$ cat config.mk
export PLATFORM = ihp-sg13g2
export DESIGN_NAME = btn_led_ctrl
export DESIGN_NICKNAME = d
export VERILOG_FILES = /design/src/rtl/btn_led_ctrl_pkg.sv /design/src/rtl/btn_led_ctrl_debounce.sv /design/src/rtl/btn_led_ctrl.sv
export SDC_FILE = /design/constraint.sdc
export NUM_CORES = 1
export LEC_CHECK = 0
export BUFFER_PORTS_ARGS = -buffer_cell sg13g2_buf_4
export CAP_MARGIN = 20
export CORE_MARGIN = 20
export CORE_UTILIZATION = 55
export CTS_CLUSTER_DIAMETER = 100
export DETAILED_ROUTE_END_ITERATION = 12
export GPL_ROUTABILITY_DRIVEN = 1
export GPL_TIMING_DRIVEN = 0
export PLACE_DENSITY = 0.85
export SLEW_MARGIN = 40
export SYNTH_ARGS = -nofsm -noshare
export SYNTH_HDL_FRONTEND = slang
export SYNTH_SLANG_ARGS = --single-unit
$ cat constraint.sdc
create_clock -name clk48 -period 1.6 [get_ports clk48]
set_clock_uncertainty 0.1 [all_clocks]
set_input_delay 0.08 -clock clk48 [delete_from_list [all_inputs] [get_ports clk48]]
set_output_delay 0.08 -clock clk48 [all_outputs]
set_load 0.02 [all_outputs]
$ cat src/rtl/btn_led_ctrl_pkg.sv
// ============================================================================
// btn_led_ctrl_pkg : shared FSM states, mode type and LED colour codes
// Revision: 1.0
// ============================================================================
`default_nettype none

package btn_led_ctrl_pkg;

    typedef enum logic [2:0] {
        ST_IDLE      = 3'd0,
        ST_PRESSED   = 3'd1,
        ST_LONG      = 3'd2,
        ST_RST_PULSE = 3'd3,
        ST_WAIT_REL  = 3'd4
    } state_t;

    typedef logic [1:0] mode_t;

    // LED drive codes ordered {r, g, b}; 0 lights the LED.
    localparam logic [2:0] LED_RED   = 3'b011;
    localparam logic [2:0] LED_GREEN = 3'b101;
    localparam logic [2:0] LED_BLUE  = 3'b110;
    localparam logic [2:0] LED_WHITE = 3'b000;
    localparam logic [2:0] LED_OFF   = 3'b111;

    function automatic logic [2:0] led_for_mode(input mode_t m);
        logic [2:0] code;
        code = LED_RED;
        case (m)
            2'd0:    code = LED_RED;
            2'd1:    code = LED_GREEN;
            2'd2:    code = LED_BLUE;
            default: code = LED_WHITE;
        endcase
        return code;
    endfunction

endpackage

`default_nettype wire

$ cat src/rtl/btn_led_ctrl_debounce.sv
// ============================================================================
// btn_debounce : 2-flop synchroniser followed by a stable-level debouncer
// Revision: 1.0
// ============================================================================
`default_nettype none

module btn_debounce #(
    parameter int DEBOUNCE_CYCLES = 480000
) (
    input  logic clk48,
    input  logic rst_n,
    input  logic raw,
    output logic level
);

    localparam int            CW       = $clog2(DEBOUNCE_CYCLES + 1);
    localparam logic [CW-1:0] CNT_LAST = CW'(DEBOUNCE_CYCLES - 1);
    localparam logic [CW-1:0] CNT_ONE  = CW'(1);

    logic          sync1;
    logic          sync2;
    logic [CW-1:0] cnt;

    always_ff @(posedge clk48 or negedge rst_n) begin
        if (!rst_n) begin
            sync1 <= 1'b0;
            sync2 <= 1'b0;
            cnt   <= '0;
            level <= 1'b0;
        end else begin
            sync1 <= raw;
            sync2 <= sync1;
            // Any cycle where the input agrees with the accepted level restarts the run.
            if (sync2 != level) begin
                if (cnt == CNT_LAST) begin
                    level <= sync2;
                    cnt   <= '0;
                end else begin
                    cnt <= cnt + CNT_ONE;
                end
            end else begin
                cnt <= '0;
            end
        end
    end

endmodule

`default_nettype wire

$ cat src/rtl/btn_led_ctrl.sv
// ============================================================================
// btn_led_ctrl : button-driven RGB colour selector with long-press board reset
// Option macro BTN_LONG_PRESS_RESET_EN enables the sys_rst_n pulse on long press.
// Revision: 1.0
// ============================================================================
`default_nettype none

module btn_led_ctrl
    import btn_led_ctrl_pkg::*;
#(
    parameter int DEBOUNCE_CYCLES    = 480000,
    parameter int LONG_PRESS_CYCLES  = 96000000,
    parameter int RESET_PULSE_CYCLES = 4800
) (
    input  logic       clk48,
    input  logic       rst_n,
    input  logic       usr_btn_b,
    output logic       usr_btn_a,
    output logic       rgb_led0_r,
    output logic       rgb_led0_g,
    output logic       rgb_led0_b,
    output logic       sys_rst_n,
    output logic [1:0] mode
);

    localparam int            HW        = $clog2(LONG_PRESS_CYCLES + 1);
    localparam logic [HW-1:0] HOLD_LAST = HW'(LONG_PRESS_CYCLES - 1);
    localparam logic [HW-1:0] HOLD_MAX  = HW'(LONG_PRESS_CYCLES);
    localparam logic [HW-1:0] HOLD_ONE  = HW'(1);

    state_t        state;
    state_t        state_nxt;
    mode_t         mode_nxt;
    logic [HW-1:0] hold;
    logic [HW-1:0] hold_nxt;
    logic          btn_level;

    assign usr_btn_a = 1'b1;

    btn_debounce #(
        .DEBOUNCE_CYCLES(DEBOUNCE_CYCLES)
    ) u_debounce (
        .clk48(clk48),
        .rst_n(rst_n),
        .raw  (usr_btn_b),
        .level(btn_level)
    );

`ifdef BTN_LONG_PRESS_RESET_EN
    localparam int            PW         = $clog2(RESET_PULSE_CYCLES + 1);
    localparam logic [PW-1:0] PULSE_LAST = PW'(RESET_PULSE_CYCLES - 1);
    localparam logic [PW-1:0] PULSE_ONE  = PW'(1);

    logic [PW-1:0] pulse;
    logic [PW-1:0] pulse_nxt;
`else
    // Pulse length has no effect without the board-reset option.
    if (RESET_PULSE_CYCLES < 0) begin : g_pulse_unused
    end
`endif

    always_comb begin
        state_nxt = state;
        mode_nxt  = mode;
        hold_nxt  = hold;
`ifdef BTN_LONG_PRESS_RESET_EN
        pulse_nxt = pulse;
`endif
        case (state)
            ST_IDLE: begin
                if (btn_level) begin
                    state_nxt = ST_PRESSED;
                    hold_nxt  = '0;
                end
            end
            ST_PRESSED: begin
                if (!btn_level) begin
                    state_nxt = ST_IDLE;
                    mode_nxt  = mode + 2'd1;
                end else begin
                    if (hold != HOLD_MAX) begin
                        hold_nxt = hold + HOLD_ONE;
                    end
                    if (hold == HOLD_LAST) begin
                        state_nxt = ST_LONG;
                    end
                end
            end
            ST_LONG: begin
`ifdef BTN_LONG_PRESS_RESET_EN
                state_nxt = ST_RST_PULSE;
                pulse_nxt = '0;
`else
                state_nxt = ST_WAIT_REL;
`endif
            end
`ifdef BTN_LONG_PRESS_RESET_EN
            ST_RST_PULSE: begin
                pulse_nxt = pulse + PULSE_ONE;
                if (pulse == PULSE_LAST) begin
                    state_nxt = ST_WAIT_REL;
                end
            end
`endif
            ST_WAIT_REL: begin
                if (!btn_level) begin
                    state_nxt = ST_IDLE;
                end
            end
            default: state_nxt = ST_IDLE;
        endcase
    end

    always_ff @(posedge clk48 or negedge rst_n) begin
        if (!rst_n) begin
            state <= ST_IDLE;
            mode  <= 2'd0;
            hold  <= '0;
        end else begin
            state <= state_nxt;
            mode  <= mode_nxt;
            hold  <= hold_nxt;
        end
    end

    // LEDs follow the registered mode/state, so a colour change lands one cycle after mode.
    always_ff @(posedge clk48 or negedge rst_n) begin
        if (!rst_n) begin
            {rgb_led0_r, rgb_led0_g, rgb_led0_b} <= LED_RED;
        end else if (state == ST_LONG || state == ST_RST_PULSE || state == ST_WAIT_REL) begin
            {rgb_led0_r, rgb_led0_g, rgb_led0_b} <= LED_OFF;
        end else begin
            {rgb_led0_r, rgb_led0_g, rgb_led0_b} <= led_for_mode(mode);
        end
    end

`ifdef BTN_LONG_PRESS_RESET_EN
    always_ff @(posedge clk48 or negedge rst_n) begin
        if (!rst_n) begin
            pulse     <= '0;
            sys_rst_n <= 1'b1;
        end else begin
            pulse     <= pulse_nxt;
            sys_rst_n <= (state != ST_RST_PULSE);
        end
    end
`else
    assign sys_rst_n = 1'b1;
`endif

endmodule

`default_nettype wire

==> results of run 1 <==
[Yosys cell counts (2+ instances only)]
cell type and n:
a21o_1 5, a21oi_1 20, a22oi_1 2, and2_1 8, and3_1 2, and4_1 5, buf_1 6, buf_2 2
dfrbpq_1 57, inv_1 15, mux2_1 2, nand2_1 21, nand2b_1 5, nand3_1 17, nand3b_1 2, nand4_1 19
nor2_1 35, nor2b_1 4, nor3_1 9, nor4_1 9, o21ai_1 20, or2_1 3, or3_1 7, xnor2_1 12
xor2_1 15
[layer usage]
layer	vias up	routed length, µm
Metal5	-	0
Metal4	0	417
Metal3	83	3870
Metal2	1138	4710
Metal1	1230	-
[cell families after synthesis]
| family | count (synthesis) |
|---|---|
| flip-flops | 57 |
| AO/OA/AOI/OAI | 47 |
| buffers and inverters | 24 |
| multiplexers | 2 |
| other | 1 |
| XOR/XNOR | 27 |
| AND/OR/NAND/NOR | 150 |
[registers in the layout (all words and copies together), names as in the netlist]
register,flops
u_debounce.sync2,1
rgb_led0_r,1
mode,2
state,3
rgb_led0_b,1
u_debounce.sync1,1
u_debounce.level,1
hold,27
rgb_led0_g,1
u_debounce.cnt,19
[power by group through the flow]
stage,Sequential (mW),Clock (mW),Combinational [mW]
global placement,1.96,0,0.0335
floorplan,1.96,0,0.0114
global route,1.94,1.26,0.0480
finish,1.94,1.19,0.0436
CTS,1.94,1.20,0.0444
detailed placement,1.96,0,0.0409
[worst paths after layout]
path	from	to
min in group asynchronous	rst_n	u_debounce.sync1$_DFF_PN0_
min reg2reg	u_debounce.sync1$_DFF_PN0_	u_debounce.sync2$_DFF_PN0_
max in group asynchronous	rst_n	u_debounce.cnt[4]$_DFF_PN0_
min	u_debounce.sync1$_DFF_PN0_	u_debounce.sync2$_DFF_PN0_
max reg2reg	hold[23]$_DFFE_PN0P_	hold[18]$_DFFE_PN0P_
max	hold[23]$_DFFE_PN0P_	hold[18]$_DFFE_PN0P_
[metrics by stage]
step | std cells | hold WS (ps) | util (%) | area [µm²] | setup WS (ps)
final | 365 | 101 | 65.7 | 6050 | 67.8
after global routing | 365 | 109 | 65.7 | 6050 | -4.80
after CTS | 361 | 104 | 64.8 | 5970 | 13.3
after detailed placement | 334 | 73.1 | 59.6 | 5490 | -203
after global placement | 316 | 72.3 | 58.2 | 5360 | -5.97
after floorplan | 309 | 12.2 | - | 5250 | 214
[worst reg2reg max path: cells and delay by family (launching register included)]
kind	cells	stage delay, ps
buffers and inverters	3	340
AND/OR/NAND/NOR	3	540
AO/OA/AOI/OAI	2	190
flip-flops	1	230
[repair_timing]
item	CTS	global route
endpoints found under the hold margin	2	0
endpoints found under the setup margin	10	17
pin swaps	2	3
setup buffers	1	5
hold buffers	2	0
resized for setup	7	10
[final cells by class]
class / count / area [µm²]
Inverter: 15 / 81.6
Tie cell: 2 / 14.5
Fill cell: 435 / 3160
Clock buffer: 17 / 392
Sequential cell: 57 / 2800
Buffer: 8 / 76.2
Timing Repair Buffer: 33 / 343
Clock inverter: 7 / 38.1
Multi-Input combinational cell: 226 / 2300
==> impl_metrics.toml, run 1 <==
[cts]
clk_latency_ps = 330
clk_path_buf_depth = 2
htree_levels = 4
cts_tree = "built"
root_buffer = "buf_4"
path_clk_slew_ps = 30
cts_made_buffers = 17
cts.sink_count = 57

[setup_path]
path_buf_inv = 3
crit_path_end_kind = "flip-flop"
worstPathMaxFanout = 8
regToRegSetupSlack_ps = 70
worstPathRequired_ps = 1690
cp-start-kind = "flip-flop"
crit_type = "reg2reg"
slowest_delay_ps = 230
path_depth = 8
crit_arrival_ps = 1620
worst_r2r_path_depth = 8
crit_family = "simple AND/OR/NAND/NOR gates"
slowest_stage = "dfrbpq_1"
cp_cell_sequence = "and4_1, nand4_1, nor4_2, buf_8, buf_8, buf_2, o21ai_1, a21oi_1"
crit_path_frequent_cell = "buf_8"

[finish]
diodes = 0
final_common_cell = "dfrbpq_1"
drive_gt1_share_pct = 11.5
finalNetCount = 363
synthToLayoutAreaGrowth_pct = 15.2
layout_common_cells = "dfrbpq_1 (54), nor2_1 (33), buf_1 (25)"

[run]
drv_cap = 0

[placement]
port_buffers = 7
dp_hpwl_mm = 6.35
place.gp.congestion = 0.504

[sta]
tightestPinTransition_ps = 399
min_period_ps = 1530
final_hold_viol_count = 0
fmax_mhz = 653
drv_fanout = 1
finalSetupViolCount = 0
max_slew_margin_pct = 84.1
post-route-period-util_pct = 95.8
setup_tns_ps = 0
slew_violations = 0

[global_routing]
overflow = 0
antenna_found_initial = 0
metal2_usage_pct = 17.5
grt_pass1_wl_mm = 14.8
busiest_layer = "Metal2"
grtUsagemetal3_pct = 10.5
use_metal4_pct = 0.172
grt_start_max_net_pins = 17
grt_usage_pct = 6.83
grt_pass1_vias = 2470

[yosys]
ys_ff_latch = 57
synth-compound-area-share_pct = 8.54
yosys.area_share.simple_pct = 26.8
synthesis.area_mm2 = 0.00525
synth_cells = 308
synth_top_area_share_pct = 53.2
synth_warnings = 1
seq_area_frac_synth_pct = 53.2
synth_xor_area_share_pct = 7.47
synth_area_leaders = "dfrbpq_1 (53%), nor2_1 (4.8%), xor2_1 (4.1%), nand4_1 (3.9%), a21oi_1 (3.5%)"
synthMuxAreaShare_pct = 0.692
synth_comb_area_leader = "simple AND/OR/NAND/NOR gates"
synth.largest_area_cell = "dfrbpq_1"
synthFlopType = "dfrbpq_1"
synth_cell_types = 31
syn_area_per_cell_um2 = 17.0

[floorplanning]
top_level_ports = 10
die-area_mm2 = 0.0190
die_height_um = 138
placementRows = 25
initial_core_util_pct = 57.0
taps = 0
die_w_um = 138
core-area_mm2 = 0.00921

[detailed_routing]
drc_errors = 0
first_iter_violations = 164
final_antenna_net_count = 0
viasPerCell = 6.72
route.vias.total = 2451
firstDrtPassIters = 4
finalWirelength_mm = 8.99
wire_per_inst_um = 24.6

[power]
powerDensity_mw_per_mm2 = 525
fin_total_pwr_mw = 3.18
leakage_nw = 235
p_sw_share_pct = 14.6
internal_power_mw = 2.71
comb_power_share_pct = 1.4
ir_worst_vdd_mv = 2.93
switchingPower_uw = 464
sequentialPowerShare_pct = 61.0
clkPwrFrac_pct = 37.6

[worst_hold_path]
hold_path_depth = 0
hp-class = "reg2reg"

[status]
violations = "fanout limit"
status = "complete, but fails checks"
No activity file was read; power rests on OpenSTA's default activity.
==> run 2: changes to the inputs <==
Settings changed: ABC_AREA set to 1, SLEW_MARGIN 40 to 10.
==> impl_metrics.toml, run 2 <==
[floorplanning]
die-area_mm2 = 0.0183
initial_core_util_pct = 58.1
die_height_um = 135
taps = 0
top_level_ports = 10
core-area_mm2 = 0.00862
placementRows = 24
die_w_um = 135

[yosys]
ys_ff_latch = 57
syn_area_per_cell_um2 = 15.0
synth.largest_area_cell = "dfrbpq_1"
synthesis.area_mm2 = 0.00501
synthFlopType = "dfrbpq_1"
synth_common_cells = "nor2_1 (71), dfrbpq_1 (57), inv_1 (51)"
synth_most_common_cell = "nor2_1"
synth_cell_types = 22
synth_area_leaders = "dfrbpq_1 (56%), nor2_1 (10%), nor3_1 (7.2%), nand2_1 (5.7%), inv_1 (5.5%)"
synth_top_area_share_pct = 55.7
synth_warnings = 1
seq_area_frac_synth_pct = 55.7
synth_cells = 334

[power]
leakage_nw = 199
ir_worst_vdd_mv = 3.26
powerDensity_mw_per_mm2 = 509

[sta]
rsz0062_at_grt = "yes"
final_hold_viol_count = 0
hold_slack_ps = 105
tightestPinTransition_ps = 236
min_period_ps = 1660
fmax_mhz = 604
setup_tns_ps = -216
slew_violations = 0
post-route-period-util_pct = 103
max_slew_margin_pct = 90.6
drv_fanout = 1
finalSetupViolCount = 9
worst_slack_ps = -55.4

[finish]
fill_cells = 336
largest_reg_flops = 27
drive_gt1_share_pct = 21.5
top_register = "hold"
synthToLayoutAreaGrowth_pct = 24.0
finalNetCount = 431
diodes = 0
layout_common_cells = "buf_1 (63), nor2_1 (61), inv_1 (52)"
largestRegisters = "hold: 27 flops, u_debounce.cnt: 19 flops, state: 3 flops"
finalInstanceArea_mm2 = 0.00621
final_util_pct = 72.0
final_common_cell = "buf_1"

[detailed_routing]
viasPerCell = 6.04
final_antenna_net_count = 0
firstDrtPassIters = 4
drc_errors = 0
finalWirelength_mm = 8.99
route.metal4.wl_um = 683
first_iter_violations = 165
wire_per_inst_um = 20.8
metal3RoutedLength_mm = 3.30
wl_metal2_mm = 5.01
route.vias.total = 2617

[placement]
place.gp.congestion = 0.463
dp_slack_ps = -163
dp_hpwl_mm = 5.22
port_buffers = 7
placed_area_mm2 = 0.00521

[setup_path]
worst_r2r_path_depth = 12
cp-start-kind = "flip-flop"
crit_arrival_ps = 1760
crit_type = "reg2reg"
worstPathRequired_ps = 1700
crit_path_end_kind = "flip-flop"
worstPathMaxFanout = 3

[status]
status = "complete, but fails checks"
violations = "fanout limit, setup timing"

[cts]
root_buffer = "buf_4"
cts_tree = "built"
cts_made_buffers = 17
htree_levels = 4
clk_path_buf_depth = 2
cts.sink_count = 57
path_clk_slew_ps = 30
clk_latency_ps = 330

[worst_hold_path]
hp-class = "reg2reg"
hold_path_depth = 0

[global_routing]
overflow = 0
antenna_found_initial = 0
grt_usage_pct = 6.75
grt_pass1_vias = 2323
grt_pass1_wl_mm = 13.4
grt_start_max_net_pins = 17

[run]
drv_cap = 0
-- run 2: through the flow --
stage               std cells  total power, mW
finish                    433             3.16
global route              433             3.25
CTS                       420             3.18
detailed placement        355             1.99
global placement          342             1.99
floorplan                 335             1.97
-- run 2: area by class of cell --
| cell class | count | area, µm² | area share [%] |
|---|---|---|---|
| inverter | 54 | 310 | 5.00 |
| sequential | 57 | 2820 | 45.4 |
| clock buffer | 17 | 392 | 6.31 |
| clock inverter | 7 | 38.1 | 0.613 |
| buffer | 5 | 36.3 | 0.584 |
| timing repair buffer | 74 | 619 | 9.96 |
| tie | 2 | 14.5 | 0.234 |
| multi-input combinational | 217 | 1980 | 31.9 |
-- run 2: kinds of logic (layout without fill, tap and decap cells) --
family	after synthesis	after routing	share of synthesized area (%)
flip-flops	57	57	55.7
AO/OA/AOI/OAI	17	17	3.08
AND/OR/NAND/NOR	197	197	33.5
other	1	2	0.145
buffers and inverters	59	157	6.70
XOR/XNOR	3	3	0.869
-- run 2: repair_timing --
action,in CTS,in global routing
gates resized for setup,9,41
hold endpoints to repair,4,0
setup buffers,39,20
hold buffers,2,0
pin swaps,14,18
setup endpoints to repair,10,30
-- run 2: path summary, 6_finish.rpt --
kind | from | to | slack [ps]
min in group asynchronous | rst_n | u_debounce.cnt[15]$_DFF_PN0_ | 390
min | u_debounce.sync1$_DFF_PN0_ | u_debounce.sync2$_DFF_PN0_ | 100
min reg2reg | u_debounce.sync1$_DFF_PN0_ | u_debounce.sync2$_DFF_PN0_ | 100
max in group asynchronous | rst_n | u_debounce.cnt[10]$_DFF_PN0_ | 580
max | hold[6]$_DFFE_PN0P_ | hold[20]$_DFFE_PN0P_ | -60
max reg2reg | hold[6]$_DFFE_PN0P_ | hold[20]$_DFFE_PN0P_ | -60
-- run 2: power breakdown --
group	switching [mW]	internal (mW)
combinational	0.0335	0.0153
sequential	0.00288	1.94
clock	0.411	0.765
total	0.448	2.72
-- run 2: worst max-delay path, stage by stage, from the launching register on --
cell,delay (ps)
dfrbpq_2,190
nand2_2,50
nor2_1,60
nand3_1,130
nor2_2,100
nand4_1,230
buf_2,140
inv_2,30
nand4_1,160
inv_2,70
and3_1,140
nor2_1,50
nor3_1,70
-- run 2: layer usage --
metal | global-route usage (%) | up-vias | part of all wire [%]
Metal5 | 0 | - | 0
Metal4 | 0.183 | 0 | 7.6
Metal3 | 9.64 | 125 | 37
Metal2 | 18.3 | 1193 | 56
Metal1 | - | 1299 | -
==> run 3: changes to the inputs <==
Settings changed: SYNTH_HIERARCHICAL set to 1.
==> impl_metrics.toml, run 3 <==
[yosys]
synth_area_leaders = "dfrbpq_1 (55%), nor2_1 (8.3%), nand2_1 (7.3%), inv_1 (6.5%), nor3_1 (6.1%)"
synth_top_area_share_pct = 55.0
synth_cell_types = 28
synthFlopType = "dfrbpq_1"
synthesis.area_mm2 = 0.00508
syn_area_per_cell_um2 = 14.9
ys_ff_latch = 57
synth_cells = 341
synth_common_cells = "inv_1 (61), nor2_1 (58), dfrbpq_1 (57)"
synth.largest_area_cell = "dfrbpq_1"
seq_area_frac_synth_pct = 55.0
synth_warnings = 4
synth_most_common_cell = "inv_1"

[sta]
drv_fanout = 1
slew_violations = 0
tightestPinTransition_ps = 305
min_period_ps = 1730
post-route-period-util_pct = 108
rsz0062_at_grt = "yes"
final_hold_viol_count = 0
finalSetupViolCount = 8
max_slew_margin_pct = 87.8
worst_slack_ps = -131
fmax_mhz = 578

[power]
switchingPower_uw = 467
sequentialPowerShare_pct = 60.0
ir_worst_vdd_mv = 8.92
fin_total_pwr_mw = 3.23
clkPwrFrac_pct = 38.5
leakage_nw = 199
internal_power_mw = 2.76
comb_power_share_pct = 1.4
powerDensity_mw_per_mm2 = 521
p_sw_share_pct = 14.5

[detailed_routing]
drc_errors = 0
route.metal4.wl_um = 416
firstDrtPassIters = 4
viasPerCell = 5.84
wl_metal2_mm = 4.87
final_antenna_net_count = 0
route.vias.total = 2500
finalWirelength_mm = 8.73
first_iter_violations = 166
wire_per_inst_um = 20.4
metal3RoutedLength_mm = 3.44

[setup_path]
worst_r2r_path_depth = 15
path_depth = 15
worstPathRequired_ps = 1710
cp-start-kind = "flip-flop"
slowest_delay_ps = 210
r2r-start = "hold[19]$_DFFE_PN0P_"
crit_path_end_kind = "flip-flop"
crit_end = "hold[26]$_DFFE_PN0P_"
crit_path_start = "hold[19]$_DFFE_PN0P_"
crit_path_frequent_cell = "nand2_1"
slowest_stage = "dfrbpq_1"
regToRegSetupSlack_ps = -130
cp_cell_sequence = "nand2_1, nor2_2, nand2_1, nor2_2, nand2_1, nand4_1, buf_2, nor3_2, nand4_1, buf_2, nor3_2, buf_2, nand4_1, nand2_1, nor2b_2"
crit_arrival_ps = 1840
path_buf_inv = 3
crit_family = "simple AND/OR/NAND/NOR gates"
worstPathMaxFanout = 4
r2r_end = "hold[26]$_DFFE_PN0P_"
crit_type = "reg2reg"

[global_routing]
antenna_found_initial = 0
overflow = 0
grt_start_max_net_pins = 17
grt_pass1_vias = 2300
grt_pass1_wl_mm = 13.6
grt_usage_pct = 6.67

[cts]
cts_tree = "built"
htree_levels = 4
path_clk_slew_ps = 30
cts.sink_count = 57
clk_latency_ps = 330
cts_made_buffers = 17
clk_path_buf_depth = 2
root_buffer = "buf_4"

[floorplanning]
die-area_mm2 = 0.0185
placementRows = 24
initial_core_util_pct = 58.6
die_w_um = 136
core-area_mm2 = 0.00867
die_height_um = 136
top_level_ports = 10
taps = 0

[finish]
final_util_pct = 71.6
finalNetCount = 419
final_common_cell = "inv_1"
diodes = 0
layout_common_cells = "inv_1 (62), buf_1 (51), nor2_1 (48)"
largest_reg_flops = 27
largestRegisters = "hold: 27 flops, u_debounce/cnt: 19 flops, state: 3 flops"
top_register = "hold"
drive_gt1_share_pct = 23.8
synthToLayoutAreaGrowth_pct = 22.1

[status]
violations = "fanout limit, setup timing"
status = "complete, but fails checks"

[worst_hold_path]
hp-class = "reg2reg"

[placement]
port_buffers = 7
dp_hpwl_mm = 5.50
dp_slack_ps = -360
place.gp.congestion = 0.462

[run]
drv_cap = 0
## run 3: cell families (layout without fill, tap and decap cells)
kind of cell / after synthesis / after routing / share of synthesized area (%)
buf+inv: 68 / 154 / 7.75
flops: 57 / 57 / 55.0
xor+xnor: 4 / 4 / 1.14
mux: 1 / 1 / 0.357
compound gates: 21 / 21 / 4.00
other cells: 1 / 2 / 0.143
simple gates: 189 / 189 / 31.6
## run 3: cell type report
cell class,count,area (µm²)
clock inverter,7,38.1
inverter,64,376
clock buffer,24,443
tie,2,14.5
sequential,57,2830
fill,360,2460
buffer,4,29.0
timing repair buffer,55,477
multi-input combinational,215,2000
## run 3: how the worst min path moves through the flow
stage	from	endpoint	cells past startpoint
after floorplan	usr_btn_b	u_debounce/sync1$_DFF_PN0_	0
after global placement	usr_btn_b	u_debounce/sync1$_DFF_PN0_	1
after detailed placement	usr_btn_b	u_debounce/sync1$_DFF_PN0_	1
after CTS	u_debounce/sync1$_DFF_PN0_	u_debounce/sync2$_DFF_PN0_	0
after global routing	usr_btn_b	u_debounce/sync1$_DFF_PN0_	2
final	u_debounce/sync1$_DFF_PN0_	u_debounce/sync2$_DFF_PN0_	0
## run 3: what timing repair did
action,CTS,global route
resized for setup,23,28
endpoints found under the setup margin,17,20
hold buffers,1,0
hold endpoints to repair,1,0
pin swaps,16,17
setup buffers,15,19
## run 3: power groups by stage
stage               logic [mW]  clock network (mW)  registers [mW]
detailed placement      0.0417                   0            1.96
global placement        0.0341                   0            1.96
CTS                     0.0438                1.26            1.94
floorplan               0.0122                   0            1.96
finish                  0.0466                1.24            1.94
global route            0.0518                1.33            1.94
## run 3: per-layer routing
metal,vias to the layer above,part of all wire (%),track usage (%)
Metal5,-,0,0
Metal4,0,4.8,0
Metal3,90,39,9.13
Metal2,1129,56,18.7
Metal1,1281,-,-
## run 3: per-stage QoR
step                instance area, µm²  setup TNS [ps]  instances  hold slack [ps]
global route                      6200           -1500        428              103
detailed placement                5300           -3060        363             72.2
finish                            6200            -432        428              102
floorplan                         5100           -59.0        342             12.2
global placement                  5200           -2520        349             71.8
CTS                               5970            -237        410              103
